File: src/rtl/vector_commit_tracker_pkg.sv
// vector_commit_tracker_pkg: shared constants and types for the vector commit tracker.
package vector_commit_tracker_pkg;
   localparam int VCT_NUM_LANES = 16;
   localparam int VCT_DEPTH     = 4;
   localparam int VCT_TID_W     = 8;
   localparam int VCT_CMD_W     = 32;
   localparam int VCT_TAG_W     = $clog2(VCT_DEPTH);
   typedef logic [VCT_NUM_LANES-1:0] lane_mask_t;
   typedef logic [VCT_TAG_W-1:0] tag_t;
   typedef struct packed {
      logic                 valid;
      lane_mask_t           pending;
      logic [VCT_TID_W-1:0] tid;
   } commit_entry_t;
endpackage

File: src/rtl/vector_commit_entry.sv
// vector_commit_entry: one outstanding command slot holding its pending-lane mask and thread-ID.
module vector_commit_entry
   import vector_commit_tracker_pkg::*;
#(
   parameter int NUM_LANES = VCT_NUM_LANES,
   parameter int TID_W     = VCT_TID_W
) (
   input  logic                 clock,
   input  logic                 reset,
   input  logic                 alloc_i,
   input  logic                 pop_i,
   input  logic [NUM_LANES-1:0] mask_i,
   input  logic [TID_W-1:0]     tid_i,
   input  logic [NUM_LANES-1:0] clr_i,
   output logic                 valid_o,
   output logic [NUM_LANES-1:0] pending_o,
   output logic [TID_W-1:0]     tid_o,
   output logic                 complete_o
);
   logic                 valid_q, valid_d;
   logic [NUM_LANES-1:0] pending_q, pending_d;
   logic [TID_W-1:0]     tid_q, tid_d;
   always_comb begin
      valid_d   = alloc_i | (valid_q & ~pop_i);
      pending_d = alloc_i ? mask_i : pending_q & ~clr_i;
      tid_d     = alloc_i ? tid_i : tid_q;
   end
   always_ff @(posedge clock) begin
      if (reset) begin
         valid_q   <= 1'b0;
         pending_q <= '0;
         tid_q     <= '0;
      end else begin
         valid_q   <= valid_d;
         pending_q <= pending_d;
         tid_q     <= tid_d;
      end
   end
   assign valid_o    = valid_q;
   assign pending_o  = pending_q;
   assign tid_o      = tid_q;
   assign complete_o = valid_q & ~|pending_q;
endmodule

File: src/rtl/vector_commit_tracker.sv
// vector_commit_tracker: tags and broadcasts vector commands, collects per-lane completions
// and raises in-order commit requests.
module vector_commit_tracker
   import vector_commit_tracker_pkg::*;
#(
   parameter int NUM_LANES = VCT_NUM_LANES,
   parameter int DEPTH     = VCT_DEPTH,
   parameter int TID_W     = VCT_TID_W,
   parameter int CMD_W     = VCT_CMD_W,
   localparam int TAG_W    = $clog2(DEPTH),
   localparam int CNT_W    = $clog2(DEPTH + 1)
) (
   input  logic                       clock,
   input  logic                       reset,
   input  logic                       I_Issue_Valid,
   output logic                       O_Issue_Ready,
   input  logic [NUM_LANES-1:0]       I_En_Lane,
   input  logic [TID_W-1:0]           I_ThreadID,
   input  logic [CMD_W-1:0]           I_Command,
   output logic                       O_Lane_Valid,
   output logic [NUM_LANES-1:0]       O_En_Lane,
   output logic [TID_W-1:0]           O_ThreadID,
   output logic [CMD_W-1:0]           O_Command,
   output logic [TAG_W-1:0]           O_Tag,
   input  logic [NUM_LANES-1:0]       I_Lane_Commit,
   input  logic [NUM_LANES*TAG_W-1:0] I_Lane_Commit_Tag,
   output logic                       O_Commit_Req,
   output logic [TID_W-1:0]           O_Commit_ThreadID,
   output logic [TAG_W-1:0]           O_Commit_Tag,
   input  logic                       I_Commit_Ack,
   output logic [NUM_LANES-1:0]       O_Status,
   output logic [CNT_W-1:0]           O_Count,
   output logic                       O_Err
);
   logic [TAG_W-1:0]                  wr_ptr_q, wr_ptr_d, rd_ptr_q, rd_ptr_d;
   logic [CNT_W-1:0]                  count_q, count_d;
   logic                              err_q, err_d;
   logic                              lane_valid_q;
   logic [NUM_LANES-1:0]              en_q;
   logic [TID_W-1:0]                  tid_q;
   logic [CMD_W-1:0]                  cmd_q;
   logic [TAG_W-1:0]                  tag_q;
   logic                              accept, pop;
   logic [DEPTH-1:0]                  valid, complete, alloc, pop_e;
   logic [DEPTH-1:0][NUM_LANES-1:0]   pending, clr;
   logic [DEPTH-1:0][TID_W-1:0]       tid;
   logic [NUM_LANES-1:0]              hit, status;
   assign O_Issue_Ready = count_q < CNT_W'(DEPTH);
   assign accept        = I_Issue_Valid & O_Issue_Ready;
   assign O_Commit_Req  = complete[rd_ptr_q];
   assign pop           = I_Commit_Ack & O_Commit_Req;
   genvar g;
   generate
      for (g = 0; g < DEPTH; g++) begin : g_entry
         assign alloc[g] = accept && wr_ptr_q == TAG_W'(g);
         assign pop_e[g] = pop && rd_ptr_q == TAG_W'(g);
         vector_commit_entry #(.NUM_LANES(NUM_LANES), .TID_W(TID_W)) u_entry (
            .clock      (clock),
            .reset      (reset),
            .alloc_i    (alloc[g]),
            .pop_i      (pop_e[g]),
            .mask_i     (I_En_Lane),
            .tid_i      (I_ThreadID),
            .clr_i      (clr[g]),
            .valid_o    (valid[g]),
            .pending_o  (pending[g]),
            .tid_o      (tid[g]),
            .complete_o (complete[g])
         );
      end
   endgenerate
   // A lane pulse that clears nothing (stale tag, invalid entry, bit already clear) is a protocol error.
   always_comb begin
      wr_ptr_d = wr_ptr_q + TAG_W'(accept);
      rd_ptr_d = rd_ptr_q + TAG_W'(pop);
      count_d  = count_q + CNT_W'(accept) - CNT_W'(pop);
      clr      = '0;
      hit      = '0;
      status   = '0;
      for (int e = 0; e < DEPTH; e++) begin
         for (int i = 0; i < NUM_LANES; i++) begin
            clr[e][i] = I_Lane_Commit[i] && I_Lane_Commit_Tag[i*TAG_W +: TAG_W] == TAG_W'(e)
                        && valid[e] && pending[e][i];
            hit[i]    = hit[i] | clr[e][i];
         end
         status = status | (valid[e] ? pending[e] : '0);
      end
      err_d = err_q | |(I_Lane_Commit & ~hit);
   end
   always_ff @(posedge clock) begin
      if (reset) begin
         wr_ptr_q     <= '0;
         rd_ptr_q     <= '0;
         count_q      <= '0;
         err_q        <= 1'b0;
         lane_valid_q <= 1'b0;
         en_q         <= '0;
         tid_q        <= '0;
         cmd_q        <= '0;
         tag_q        <= '0;
      end else begin
         wr_ptr_q     <= wr_ptr_d;
         rd_ptr_q     <= rd_ptr_d;
         count_q      <= count_d;
         err_q        <= err_d;
         lane_valid_q <= accept;
         if (accept) begin
            en_q  <= I_En_Lane;
            tid_q <= I_ThreadID;
            cmd_q <= I_Command;
            tag_q <= wr_ptr_q;
         end
      end
   end
   assign O_Lane_Valid      = lane_valid_q;
   assign O_En_Lane         = en_q;
   assign O_ThreadID        = tid_q;
   assign O_Command         = cmd_q;
   assign O_Tag             = tag_q;
   assign O_Commit_ThreadID = tid[rd_ptr_q];
   assign O_Commit_Tag      = rd_ptr_q;
   assign O_Status          = status;
   assign O_Count           = count_q;
   assign O_Err             = err_q;
endmodule

File: config.mk
export PLATFORM = ihp-sg13g2
export DESIGN_NAME = vector_commit_tracker
export DESIGN_NICKNAME = d
export VERILOG_FILES = /design/src/rtl/vector_commit_tracker_pkg.sv /design/src/rtl/vector_commit_entry.sv /design/src/rtl/vector_commit_tracker.sv
export SDC_FILE = /design/constraint.sdc
export NUM_CORES = 1
export LEC_CHECK = 0
export ABC_AREA = 1
export ABC_CLOCK_PERIOD_IN_PS = 1900
export BUFFER_PORTS_ARGS = -buffer_cell sg13g2_buf_1
export CAP_MARGIN = 10
export CORE_MARGIN = 22
export CORE_UTILIZATION = 50
export DETAILED_ROUTE_END_ITERATION = 8
export GPL_TIMING_DRIVEN = 0
export PLACE_DENSITY = 0.75
export SLEW_MARGIN = 20
export SYNTH_ARGS = -nofsm -noshare
export SYNTH_HDL_FRONTEND = slang
export SYNTH_SLANG_ARGS = --single-unit
File: constraint.sdc
create_clock -name clock -period 1.9 [get_ports clock]
set_input_delay 0.095 -clock clock [delete_from_list [all_inputs] [get_ports clock]]
set_output_delay 0.095 -clock clock [all_outputs]
set_load 0.02 [all_outputs]
==> results_dict.tcl, run 1 <==
set metrics [dict create \
    status "finished, violations left" \
    violations "fanout limit" \
    die-area_um2 49800 \
    reg2reg_from "O_Commit_Tag[1]$_SDFF_PP0_" \
    fill_cells 1615 \
    endpoint_kind "primary output" \
    synth_compound_area_share_pct 19.6 \
    vias 9730 \
    die_x_um 223 \
    cts_made_buffers 49 \
    ys_seq_elements 167 \
    grt_pass1_vias 9495 \
    max_slew_margin_pct 87.8 \
    muxShareOfSynthArea_pct 0 \
    fin_skew_ns 0.00754 \
    port_buffers 197 \
    wirelength_metal2_um 22500 \
    fin_area_um2 21400 \
    metal4_length_um 3980 \
    leakage_nw 769 \
    finalCriticalPeriod_ns 1.77 \
    ir_worst_vdd_mv 8.21 \
    layoutNonFillerInstCount 1647 \
    drv_slew 0 \
    hp-start "I_ThreadID[3]" \
    wirelength_um 48300 \
    drt_pass1_iterations 4 \
    regArea_um2 8180 \
    dp_slack_ns -0.0955 \
    num_io_pins 199 \
    drive_above_1_share_pct 5.28 \
    cap_viol_max_count 0 \
    hold_path.class "in2reg" \
    routed_via_density 5.91 \
    synth_area_um2 16100 \
    syn-instance-count 1124 \
    synth_area_per_cell_um2 14.3 \
    drc_errors 0 \
    htreeDepth 5 \
    yosys-top-cells-area "dfrbpq_1 (51%), o21ai_1 (9.8%), a21oi_1 (9.1%)" \
    worstPathRequired_ns 1.80 \
    first_iter_violations 740 \
    die_h_um 223 \
    synth_comb_area_leader "simple AND/OR/NAND/NOR gates" \
    rsz0062_at_grt "false" \
    synth.top_cell.area_share_pct 50.9 \
    rows 47 \
    final_util_pct 67.3 \
    clk_path_buf_depth 3 \
    grt_pass1_wl_um 71000 \
    core_um2 31800 \
    numPlacedInstances 1550 \
    placed_cell_area_um2 19200 \
    fin_ws_ns 0.134 \
    areaGrowthSynthToFinish_pct 33.2 \
    antenna_found_initial 0 \
    clock_latency_ns 0.37 \
    worstMarginPinSlew_ns 0.306 \
    dpl.hpwl_um 38000 \
    power_density_nw_per_um2 480 \
    synth_xor_area_share_pct 0.181 \
    metal3WireLength_um 21700 \
    overflow 0 \
    grt_max_degree 17 \
    routedWlPerCell_um 29.4 \
    yosysUniqueCellTypes 30 \
    clk_pin_slew_ns 0.03 \
    multi_input_area_um2 6600 \
    nWellTaps 0 \
    cts_tree "done" \
    worstPathMaxFanout 8 \
    fmax_mhz 566 \
    initial_core_util_pct 50.5 \
    n_antenna_cell 0 \
    synth_top_area_cell "dfrbpq_1" \
    crit_start "g_entry[1].u_entry.valid_o$_SDFF_PP0_" \
    hold_viol 0 \
    finalWeightedCongestion 0.582 \
    gr-usage-all-layers_pct 12.7 \
    path_class "reg2out" \
    ys_warn_count 1 \
    worstSetupStartpointType "register" \
    finalSetupViolations 0 \
    cp_data_arrival_time_ns 1.67 \
    clock-root-buffer "buf_8" \
    nets 1750 \
    period_share_pct 92.9 \
    synth-simple-area-share_pct 21.3 \
    drv_fanout 1 \
    cts.sink_count 167 \
    ys_seq_area_share_pct 50.9 \
    ant_nets 0 \
]
[repair_timing]
| action | 4_1_cts | 5_1_grt |
|---|---|---|
| gates resized for setup | 5 | 10 |
| endpoints found under the hold margin | 45 | 0 |
| setup buffers | 0 | 1 |
| hold buffers | 40 | 0 |
| setup endpoints to repair | 17 | 45 |
[critical path, cell delays in order (launching register included)]
cell	delay, ns
dfrbpq_1	0.17
buf_2	0.15
buf_1	0.14
buf_2	0.18
buf_2	0.12
buf_2	0.15
nand2_1	0.06
nand4_1	0.17
buf_1	0.16
[final timing paths]
| check | end | slack, ns | cells past startpoint |
|---|---|---|---|
| worst max-delay path | O_Status[0] | 0.13 | 8 |
| worst min-delay path | g_entry[3].u_entry.tid_o[3]$_SDFFE_PP0P_ | 0.03 | 3 |
| worst max register to register | O_Count[2]$_SDFF_PP0_ | 0.15 | 15 |
| worst min register to register | O_Command[23]$_SDFFE_PP0P_ | 0.29 | 2 |
[sequential cells by signal, indices dropped and copies added (netlist names), 2 cells and up]
signal and flops:
O_Command 32, O_Commit_Tag 2, O_Count 3, O_En_Lane 16, O_Tag 2, O_ThreadID 8, g_entry.u_entry.pending_o 64, g_entry.u_entry.tid_o 32
g_entry.u_entry.valid_o 4, wr_ptr_q 2
[per-stage QoR]
stage,hold WS [ns],total power [W],setup TNS (ns)
finish,0.0254,0.0103,0
global route,0.0116,0.0106,0
CTS,0.00296,0.0102,0
detailed placement,0.275,0.00652,-0.120
global placement,0.274,0.00643,0
floorplan,0.227,0.00597,0
[cells by family after synthesis]
logic type,after synthesis
other,1
AO/OA/AOI/OAI,345
flip-flops,167
XOR/XNOR,2
buffers and inverters,203
AND/OR/NAND/NOR,406
[cell usage after synthesis, drive strengths merged]
library cell  count
a21oi           163
a22oi             8
and2              3
and3              1
buf              67
dfrbpq          167
inv             136
nand2           178
nand2b           36
nand3            14
nand4            51
nor2             64
nor2b            13
nor3             33
nor4             10
o21ai           174
or3               1
or4               2
tiehi             1
xnor2             1
xor2              1
[power by group]
| group | internal (W) | total (W) | switching, W |
|---|---|---|---|
| clock | 0.00251 | 0.00368 | 0.00117 |
| combinational | 0.000410 | 0.00128 | 0.000868 |
| sequential | 0.00517 | 0.00530 | 0.000127 |
| total | 0.00809 | 0.0103 | 0.00217 |
[per-layer routing]
metal | up-vias | share of wire (%) | global-route usage [%]
Metal5 | - | 0.30 | 0
Metal4 | 16 | 8.2 | 1.05
Metal3 | 526 | 45 | 20.1
Metal2 | 4400 | 46 | 31.0
Metal1 | 4788 | - | -
[cells in the final DEF, fill, tap and decap left out]
cell           synthesis  layout
buf_1                 60     306
o21ai_1              174     174
nand2_1              173     173
dfrbpq_1             167     167
tiehi                  1     167
a21oi_1              162     162
inv_1                133     140
nor2_1                62      62
nand4_1               51      51
dlygate4sd3_1          0      40
nand2b_1              35      35
buf_8                  1      34
nor3_1                31      31
buf_2                  6      19
buf_16                 0      16
nand3_1               14      14
nor2b_1               11      11
nor4_1                10      10
a22oi_1                8       8
nand2_2                5       5
and2_1                 3       3
inv_4                  3       3
nor2_2                 2       2
nor3_2                 2       2
nor2b_2                2       2
or4_1                  2       2
buf_4                  0       2
or3_1                  1       1
xnor2_1                1       1
a21oi_2                1       1
and3_1                 1       1
xor2_1                 1       1
nand2b_2               1       1
[cell type report]
type / count / area share (%)
Sequential cell: 167 / 38.2
Inverter: 136 / 3.54
Multi-Input combinational cell: 753 / 30.9
Buffer: 67 / 2.41
Clock inverter: 7 / 0.178
Clock buffer: 49 / 7.03
Tie cell: 167 / 5.66
Timing Repair Buffer: 301 / 12.1
Power figures use the tool's default switching activity.
==> run 2: changes to the inputs <==
--- a/config.mk
+++ b/config.mk
@@ -13,8 +13,9 @@
 export CORE_UTILIZATION = 50
 export DETAILED_ROUTE_END_ITERATION = 8
 export GPL_TIMING_DRIVEN = 0
-export PLACE_DENSITY = 0.75
+export PLACE_DENSITY = 0.74
 export SLEW_MARGIN = 20
 export SYNTH_ARGS = -nofsm -noshare
 export SYNTH_HDL_FRONTEND = slang
+export SYNTH_HIERARCHICAL = 1
 export SYNTH_SLANG_ARGS = --single-unit
==> constraint.sdc (replaced) <==
create_clock -name clock -period 1.9 [get_ports clock]
set_input_delay 0.19 -clock clock [delete_from_list [all_inputs] [get_ports clock]]
set_output_delay 0.19 -clock clock [all_outputs]
set_load 0.02 [all_outputs]
==> run 2 against run 1 <==
Net effect: first-iteration DRC count decreased by 17%; the flow still finishes with violations (fanout limit); critical path depth increased by 4; global-route usage decreased by 1.1 points; core utilization decreased by 1.6 points.
==> results_dict.tcl, run 2 <==
set metrics [dict create \
    worstPathRequired_ns 2.15 \
    cp_slowest_stage_delay_ns 0.22 \
    grt_max_degree 17 \
    status "finished, violations left" \
    htreeDepth 5 \
    core_um2 33400 \
    synth_common_cells "o21ai_1 (169), dfrbpq_1 (167), a21oi_1 (161), inv_1 (147), nand2_1 (121)" \
    synth_area_um2 17000 \
    areaGrowthSynthToFinish_pct 28.8 \
    period_share_pct 90.8 \
    worstPathMaxFanout 8 \
    first_iter_violations 614 \
    violations "fanout limit" \
    clk_pin_slew_ns 0.03 \
    initial_core_util_pct 51.0 \
    hold_path.class "in2reg" \
    vias 9447 \
    cts_tree "done" \
    regArea_um2 8180 \
    clk_path_buf_depth 3 \
    die-area_um2 52300 \
    combinationalPowerShare_pct 14.4 \
    leakage_nw 850 \
    cp_cell_sequence "buf_8 > buf_2 > buf_8 > buf_1 > nand2_1 > nor3_1 > nor3_1 > nand2_1 > nand3_1 > nand2b_1 > nor2_1 > nor2_1" \
    cp_data_arrival_time_ns 1.98 \
    ir_worst_vdd_mv 11.2 \
    fill_cells 1738 \
    yosys-top-cells-area "dfrbpq_1 (48%), o21ai_1 (9.0%), a21oi_1 (8.6%)" \
    num_io_pins 199 \
    final_util_pct 65.6 \
    ys_seq_area_share_pct 48.0 \
    overflow 0 \
    synth_most_common_cell "o21ai_1" \
    finalCriticalPeriod_ns 1.73 \
    port_buffers 198 \
    cts_setup_buffers 0 \
    routed_via_density 5.81 \
    synth_ff_type "dfrbpq_1" \
    path_class "reg2reg" \
    fmax_mhz 579 \
    worstSetupStartpointType "register" \
    finalWeightedCongestion 0.570 \
    drive_above_1_share_pct 7.26 \
    ys_warn_count 7 \
    reg2reg_depth 12 \
    drv_slew 0 \
    power_density_nw_per_um2 483 \
    endpoint_kind "register" \
    fin_skew_ns 0.00718 \
    wirelength_um 46000 \
    final_common_cell "buf_1" \
    layoutNonFillerInstCount 1625 \
    clock_latency_ns 0.38 \
    largest_reg_flops 64 \
    multi_input_area_um2 6580 \
    numPlacedInstances 1548 \
    gr-usage-all-layers_pct 11.7 \
    die_x_um 229 \
    grt_pass1_wl_um 67400 \
    routedWlPerCell_um 28.3 \
    antenna_found_initial 0 \
    drc_errors 0 \
    p_sw_share_pct 21.5 \
    nets 1728 \
    syn-instance-count 1136 \
    n_antenna_cell 0 \
    seqPwrFrac_pct 50.8 \
    layout_common_cells "buf_1 (259), o21ai_1 (169), dfrbpq_1 (167), tiehi (167), a21oi_1 (161)" \
    worstMarginPinSlew_ns 0.323 \
    cts.sink_count 167 \
    dpl.hpwl_um 36600 \
    synth_top_area_cell "dfrbpq_1" \
    intPower_w 0.00832 \
    die_h_um 229 \
    rsz0062_at_grt "false" \
    finalSetupViolations 0 \
    clockPowerShare_pct 34.9 \
    whs_path_depth 3 \
    p_sw_w 0.00227 \
    max_slew_margin_pct 87.1 \
    synth_area_per_cell_um2 15.0 \
    grt_pass1_vias 9366 \
    drv_fanout 1 \
    synth.top_cell.area_share_pct 48.0 \
    rows 48 \
    cpMaxStageDelayCell "dfrbpq_1" \
    nWellTaps 0 \
    hold_viol 0 \
    drt_pass1_iterations 4 \
    ant_nets 0 \
    cts_made_buffers 49 \
    clock-root-buffer "buf_8" \
    cap_viol_max_count 0 \
    yosysUniqueCellTypes 28 \
    ys_seq_elements 167 \
]
## run 2: cell count changes after synthesis, sizes merged, moves of 2 or more
| cell | previous run | this run |
|---|---|---|
| nor3 | 33 | 56 |
| inv | 136 | 155 |
| tiehi | 1 | 5 |
| o21ai | 174 | 169 |
| buf | 67 | 59 |
| nand2b | 36 | 75 |
| nor4 | 10 | 21 |
| nor2 | 64 | 83 |
| or4 | 2 | 0 |
| nand4 | 51 | 20 |
| nand3 | 14 | 12 |
| nand2 | 178 | 127 |
| and2 | 3 | 0 |
## run 2: stage by stage
| stage | power [W] | worst slack (ns) | area (µm²) | setup TNS (ns) | hold WS, ns |
|---|---|---|---|---|---|
| 5_1_grt | 0.0109 | 0.0137 | 22000 | 0 | 0.00261 |
| 2_1_floorplan | 0.00630 | 0.374 | 18200 | 0 | 0.243 |
| 3_3_place_gp | 0.00679 | 0.0932 | 19700 | 0 | 0.272 |
| 4_1_cts | 0.0106 | 0.00712 | 21900 | 0 | 0.000266 |
| 3_5_place_dp | 0.00689 | -0.266 | 20000 | -5.57 | 0.276 |
| 6_report | 0.0106 | 0.174 | 22000 | 0 | 0.0209 |
## run 2: timing repair
| action | 4_1_cts | 5_1_grt |
|---|---|---|
| hold endpoints to repair | 22 | 0 |
| setup endpoints to repair | 21 | 27 |
| hold buffers | 22 | 0 |
| resized for setup | 4 | 6 |
| pin swaps | 0 | 1 |
## run 2: power groups by stage
stage	registers [W]	clock network (W)	logic, W
floorplan	0.00548	0	0.000817
global placement	0.00540	0	0.00139
detailed placement	0.00542	0	0.00147
CTS	0.00538	0.00371	0.00151
global route	0.00540	0.00387	0.00168
finish	0.00538	0.00369	0.00152
## run 2: per-layer routing
metal   global-route usage, %  routed length (µm)  vias up
Metal1                      -                   -     4709
Metal5                 0.0936                 103        -
Metal4                  0.578                2960        5
Metal2                   28.7               22600     4320
Metal3                   18.5               20300      413
## run 2: cell type report
type,count,share of cell area [%]
timing repair buffer,272,9.98
inverter,155,4.47
clock inverter,7,0.174
multi-input combinational,750,30.0
buffer,58,5.76
tie,167,5.52
sequential,167,37.3
clock buffer,49,6.85
## run 2: worst max-delay path, delay by kind of cell (launching register included)
family	cells	cell delay [ns]
AND/OR/NAND/NOR	8	0.81
buffers and inverters	4	0.58
flip-flops	1	0.22
## run 2: kinds of logic (layout without fill, tap and decap cells)
| family | Yosys count | count (layout) | share of synthesized area, % |
|---|---|---|---|
| AND/OR/NAND/NOR | 408 | 408 | 20.2 |
| XOR/XNOR | 2 | 2 | 0.170 |
| flip-flops | 167 | 167 | 48.0 |
| AO/OA/AOI/OAI | 340 | 340 | 18.2 |
| buffers and inverters | 214 | 541 | 13.2 |
| other | 5 | 167 | 0.213 |
## run 2: final timing paths
path	from	end	slack, ns
max	g_entry[2].u_entry/valid_o$_SDFF_PP0_	O_Err$_SDFF_PP0_	0.17
min	I_Command[0]	O_Command[0]$_SDFFE_PP0P_	0.02
max reg2reg	g_entry[2].u_entry/valid_o$_SDFF_PP0_	O_Err$_SDFF_PP0_	0.17
min reg2reg	O_Command[18]$_SDFFE_PP0P_	O_Command[18]$_SDFFE_PP0P_	0.28
==> run 3: changes to the inputs <==
--- a/config.mk
+++ b/config.mk
@@ -9,11 +9,12 @@
 export ABC_CLOCK_PERIOD_IN_PS = 1900
 export BUFFER_PORTS_ARGS = -buffer_cell sg13g2_buf_1
 export CAP_MARGIN = 10
-export CORE_MARGIN = 22
 export CORE_UTILIZATION = 50
+export CTS_BUF_LIST = sg13g2_buf_4 sg13g2_buf_8
 export DETAILED_ROUTE_END_ITERATION = 8
 export GPL_TIMING_DRIVEN = 0
 export PLACE_DENSITY = 0.74
+export REMOVE_ABC_BUFFERS = 1
 export SLEW_MARGIN = 20
 export SYNTH_ARGS = -nofsm -noshare
 export SYNTH_HDL_FRONTEND = slang
==> run 3 against run 2 <==
Net effect: first-iteration DRC count down 13%; register-to-register slack got worse by 0.08 ns; sequential cell count unchanged; fmax is 4.2% lower; the run still ends with fanout limit unresolved; largest cell class unchanged; global-route usage is 0.54 points lower; critical path type unchanged; sequential power hardly changed; via count fell by 5.6%; combinational power down 15%.
==> results_dict.tcl, run 3 (synthesis gave the netlist of run 2 again) <==
set metrics [dict create \
    areaGrowthSynthToFinish_pct 19.8 \
    grt_pass1_wl_um 61200 \
    rows 48 \
    cp_data_arrival_time_ns 1.99 \
    first_iter_violations 533 \
    die_x_um 220 \
    endpoint_kind "register" \
    overflow 0 \
    cts_made_buffers 49 \
    placed_cell_area_um2 19100 \
    numPlacedInstances 1531 \
    layout_common_cells "buf_1 (267), o21ai_1 (169), dfrbpq_1 (167), tiehi (167), a21oi_1 (161)" \
    cp_cell_sequence "buf_1 > buf_1 > inv_1 > nor3_1 > nand2_1 > nor2b_1 > nor2b_2 > nor2_1 > nand2_2 > nand3_1 > buf_4 > xnor2_1 > nand2_2 > nand3_1 > nand2_1 > nor2b_2" \
    worstSetupStartpointType "register" \
    fin_ws_ns 0.0983 \
    worstMarginPinSlew_ns 0.281 \
    routedWlPerCell_um 25.6 \
    cp_slowest_stage_delay_ns 0.24 \
    fin_skew_ns 0.00530 \
    finalSetupViolations 0 \
    port_buffers 198 \
    path_class "reg2reg" \
    drt_pass1_iterations 5 \
    violations "fanout limit" \
    core_um2 33400 \
    antenna_found_initial 0 \
    largest_reg_flops 64 \
    dpl.hpwl_um 32200 \
    cap_viol_max_count 0 \
    drv_slew 0 \
    wirelength_um 40600 \
    grt_max_degree 17 \
    cpMaxStageDelayCell "buf_1" \
    gr-usage-all-layers_pct 11.1 \
    fin_area_um2 20400 \
    status "finished, violations left" \
    die-area_um2 48200 \
    final_util_pct 61.0 \
    period_share_pct 94.8 \
    initial_core_util_pct 51.0 \
    power_density_nw_per_um2 472 \
    worstPathMaxFanout 8 \
    drive_above_1_share_pct 6.11 \
    clock-root-buffer "buf_8" \
    leakage_nw 911 \
    nets 1691 \
    max_slew_margin_pct 88.8 \
    cts_tree "done" \
    finalCriticalPeriod_ns 1.80 \
    routed_via_density 5.61 \
    clk_path_buf_depth 3 \
    grt_pass1_vias 8895 \
    layoutNonFillerInstCount 1588 \
    dp_slack_ns -0.637 \
    fmax_mhz 555 \
    cts.sink_count 167 \
    finalWeightedCongestion 0.579 \
    htreeDepth 5 \
    clock_latency_ns 0.31 \
    drv_fanout 1 \
    worstPathRequired_ns 2.09 \
    num_io_pins 199 \
    rsz0062_at_grt "false" \
    ant_nets 0 \
    fill_cells 1810 \
    hold_viol 0 \
    nWellTaps 0 \
    die_h_um 220 \
    hold_buffers 0 \
    vias 8916 \
    ir_worst_vdd_mv 7.35 \
    clk_pin_slew_ns 0.03 \
    n_antenna_cell 0 \
    hold_path.class "in2reg" \
    drc_errors 0 \
    final_common_cell "buf_1" \
]
[run 3: cell types whose count changed in the layout (fill, tap and decap cells not counted)]
cell / before / now
buf_16: 28 / 0
dlygate4sd3_1: 22 / 0
buf_1: 259 / 267
buf_2: 10 / 17
nor2_1: 83 / 81
nor2_2: 0 / 2
buf_4: 6 / 5
buf_8: 54 / 53
nand2_1: 121 / 120
nand2_2: 6 / 7
nor3_1: 55 / 56
nor3_2: 1 / 0
[run 3: report_power, final]
part | total, W | internal, W | switching [W]
logic | 0.00129 | 0.000427 | 0.000863
registers | 0.00537 | 0.00524 | 0.000137
clock network | 0.00297 | 0.00190 | 0.00107
[run 3: path summary, 6_finish.rpt]
kind                                    startpoint                         end  slack [ns]  cells after the start
min                                          reset       O_Tag[0]$_SDFFE_PP0P_        0.04                      2
max reg2reg  g_entry[2].u_entry/valid_o$_SDFF_PP0_       O_Count[2]$_SDFF_PP0_         0.1                     16
max          g_entry[2].u_entry/valid_o$_SDFF_PP0_       O_Count[2]$_SDFF_PP0_         0.1                     16
min reg2reg             O_Command[27]$_SDFFE_PP0P_  O_Command[27]$_SDFFE_PP0P_        0.28                      2
[run 3: metal layers]
layer | GRT usage, % | wire, µm | vias up
Metal5 | 0 | 5 | -
Metal3 | 18.3 | 18700 | 309
Metal4 | 0.556 | 2130 | 2
Metal2 | 26.6 | 19800 | 3982
Metal1 | - | - | 4623
[run 3: cell type report]
class	instances	area (µm²)	share of cell area, %
Sequential cell	167	8180	40.1
Multi-Input combinational cell	750	6580	32.3
Timing Repair Buffer	293	2260	11.1
Tie cell	167	1210	5.94
Clock buffer	49	1160	5.66
Inverter	155	982	4.81
Clock inverter	7	38.1	0.187
[run 3: stage by stage]
step	hold WS, ns	setup TNS, ns	power, W
floorplan	0.243	-193.87	0.00613
global placement	0.274	-340.15	0.00658
detailed placement	0.277	-30.96	0.00667
CTS	0.0249	0	0.00965
global route	0.0401	0	0.00999
finish	0.0449	0	0.00963
[run 3: critical path: cells and delay by family, from the launching register on]
kind,cells,cell delay [ns]
DFF,1,0.17
and+or+nand+nor,11,0.81
buffers and inverters,4,0.58
xor gates and xnor gates,1,0.11
[run 3: timing repair]
action                                  4_1_cts  5_1_grt
pin swaps                                     1        3
setup buffers                                 0        3
endpoints found under the setup margin       91       66
gates resized for setup                      26       14
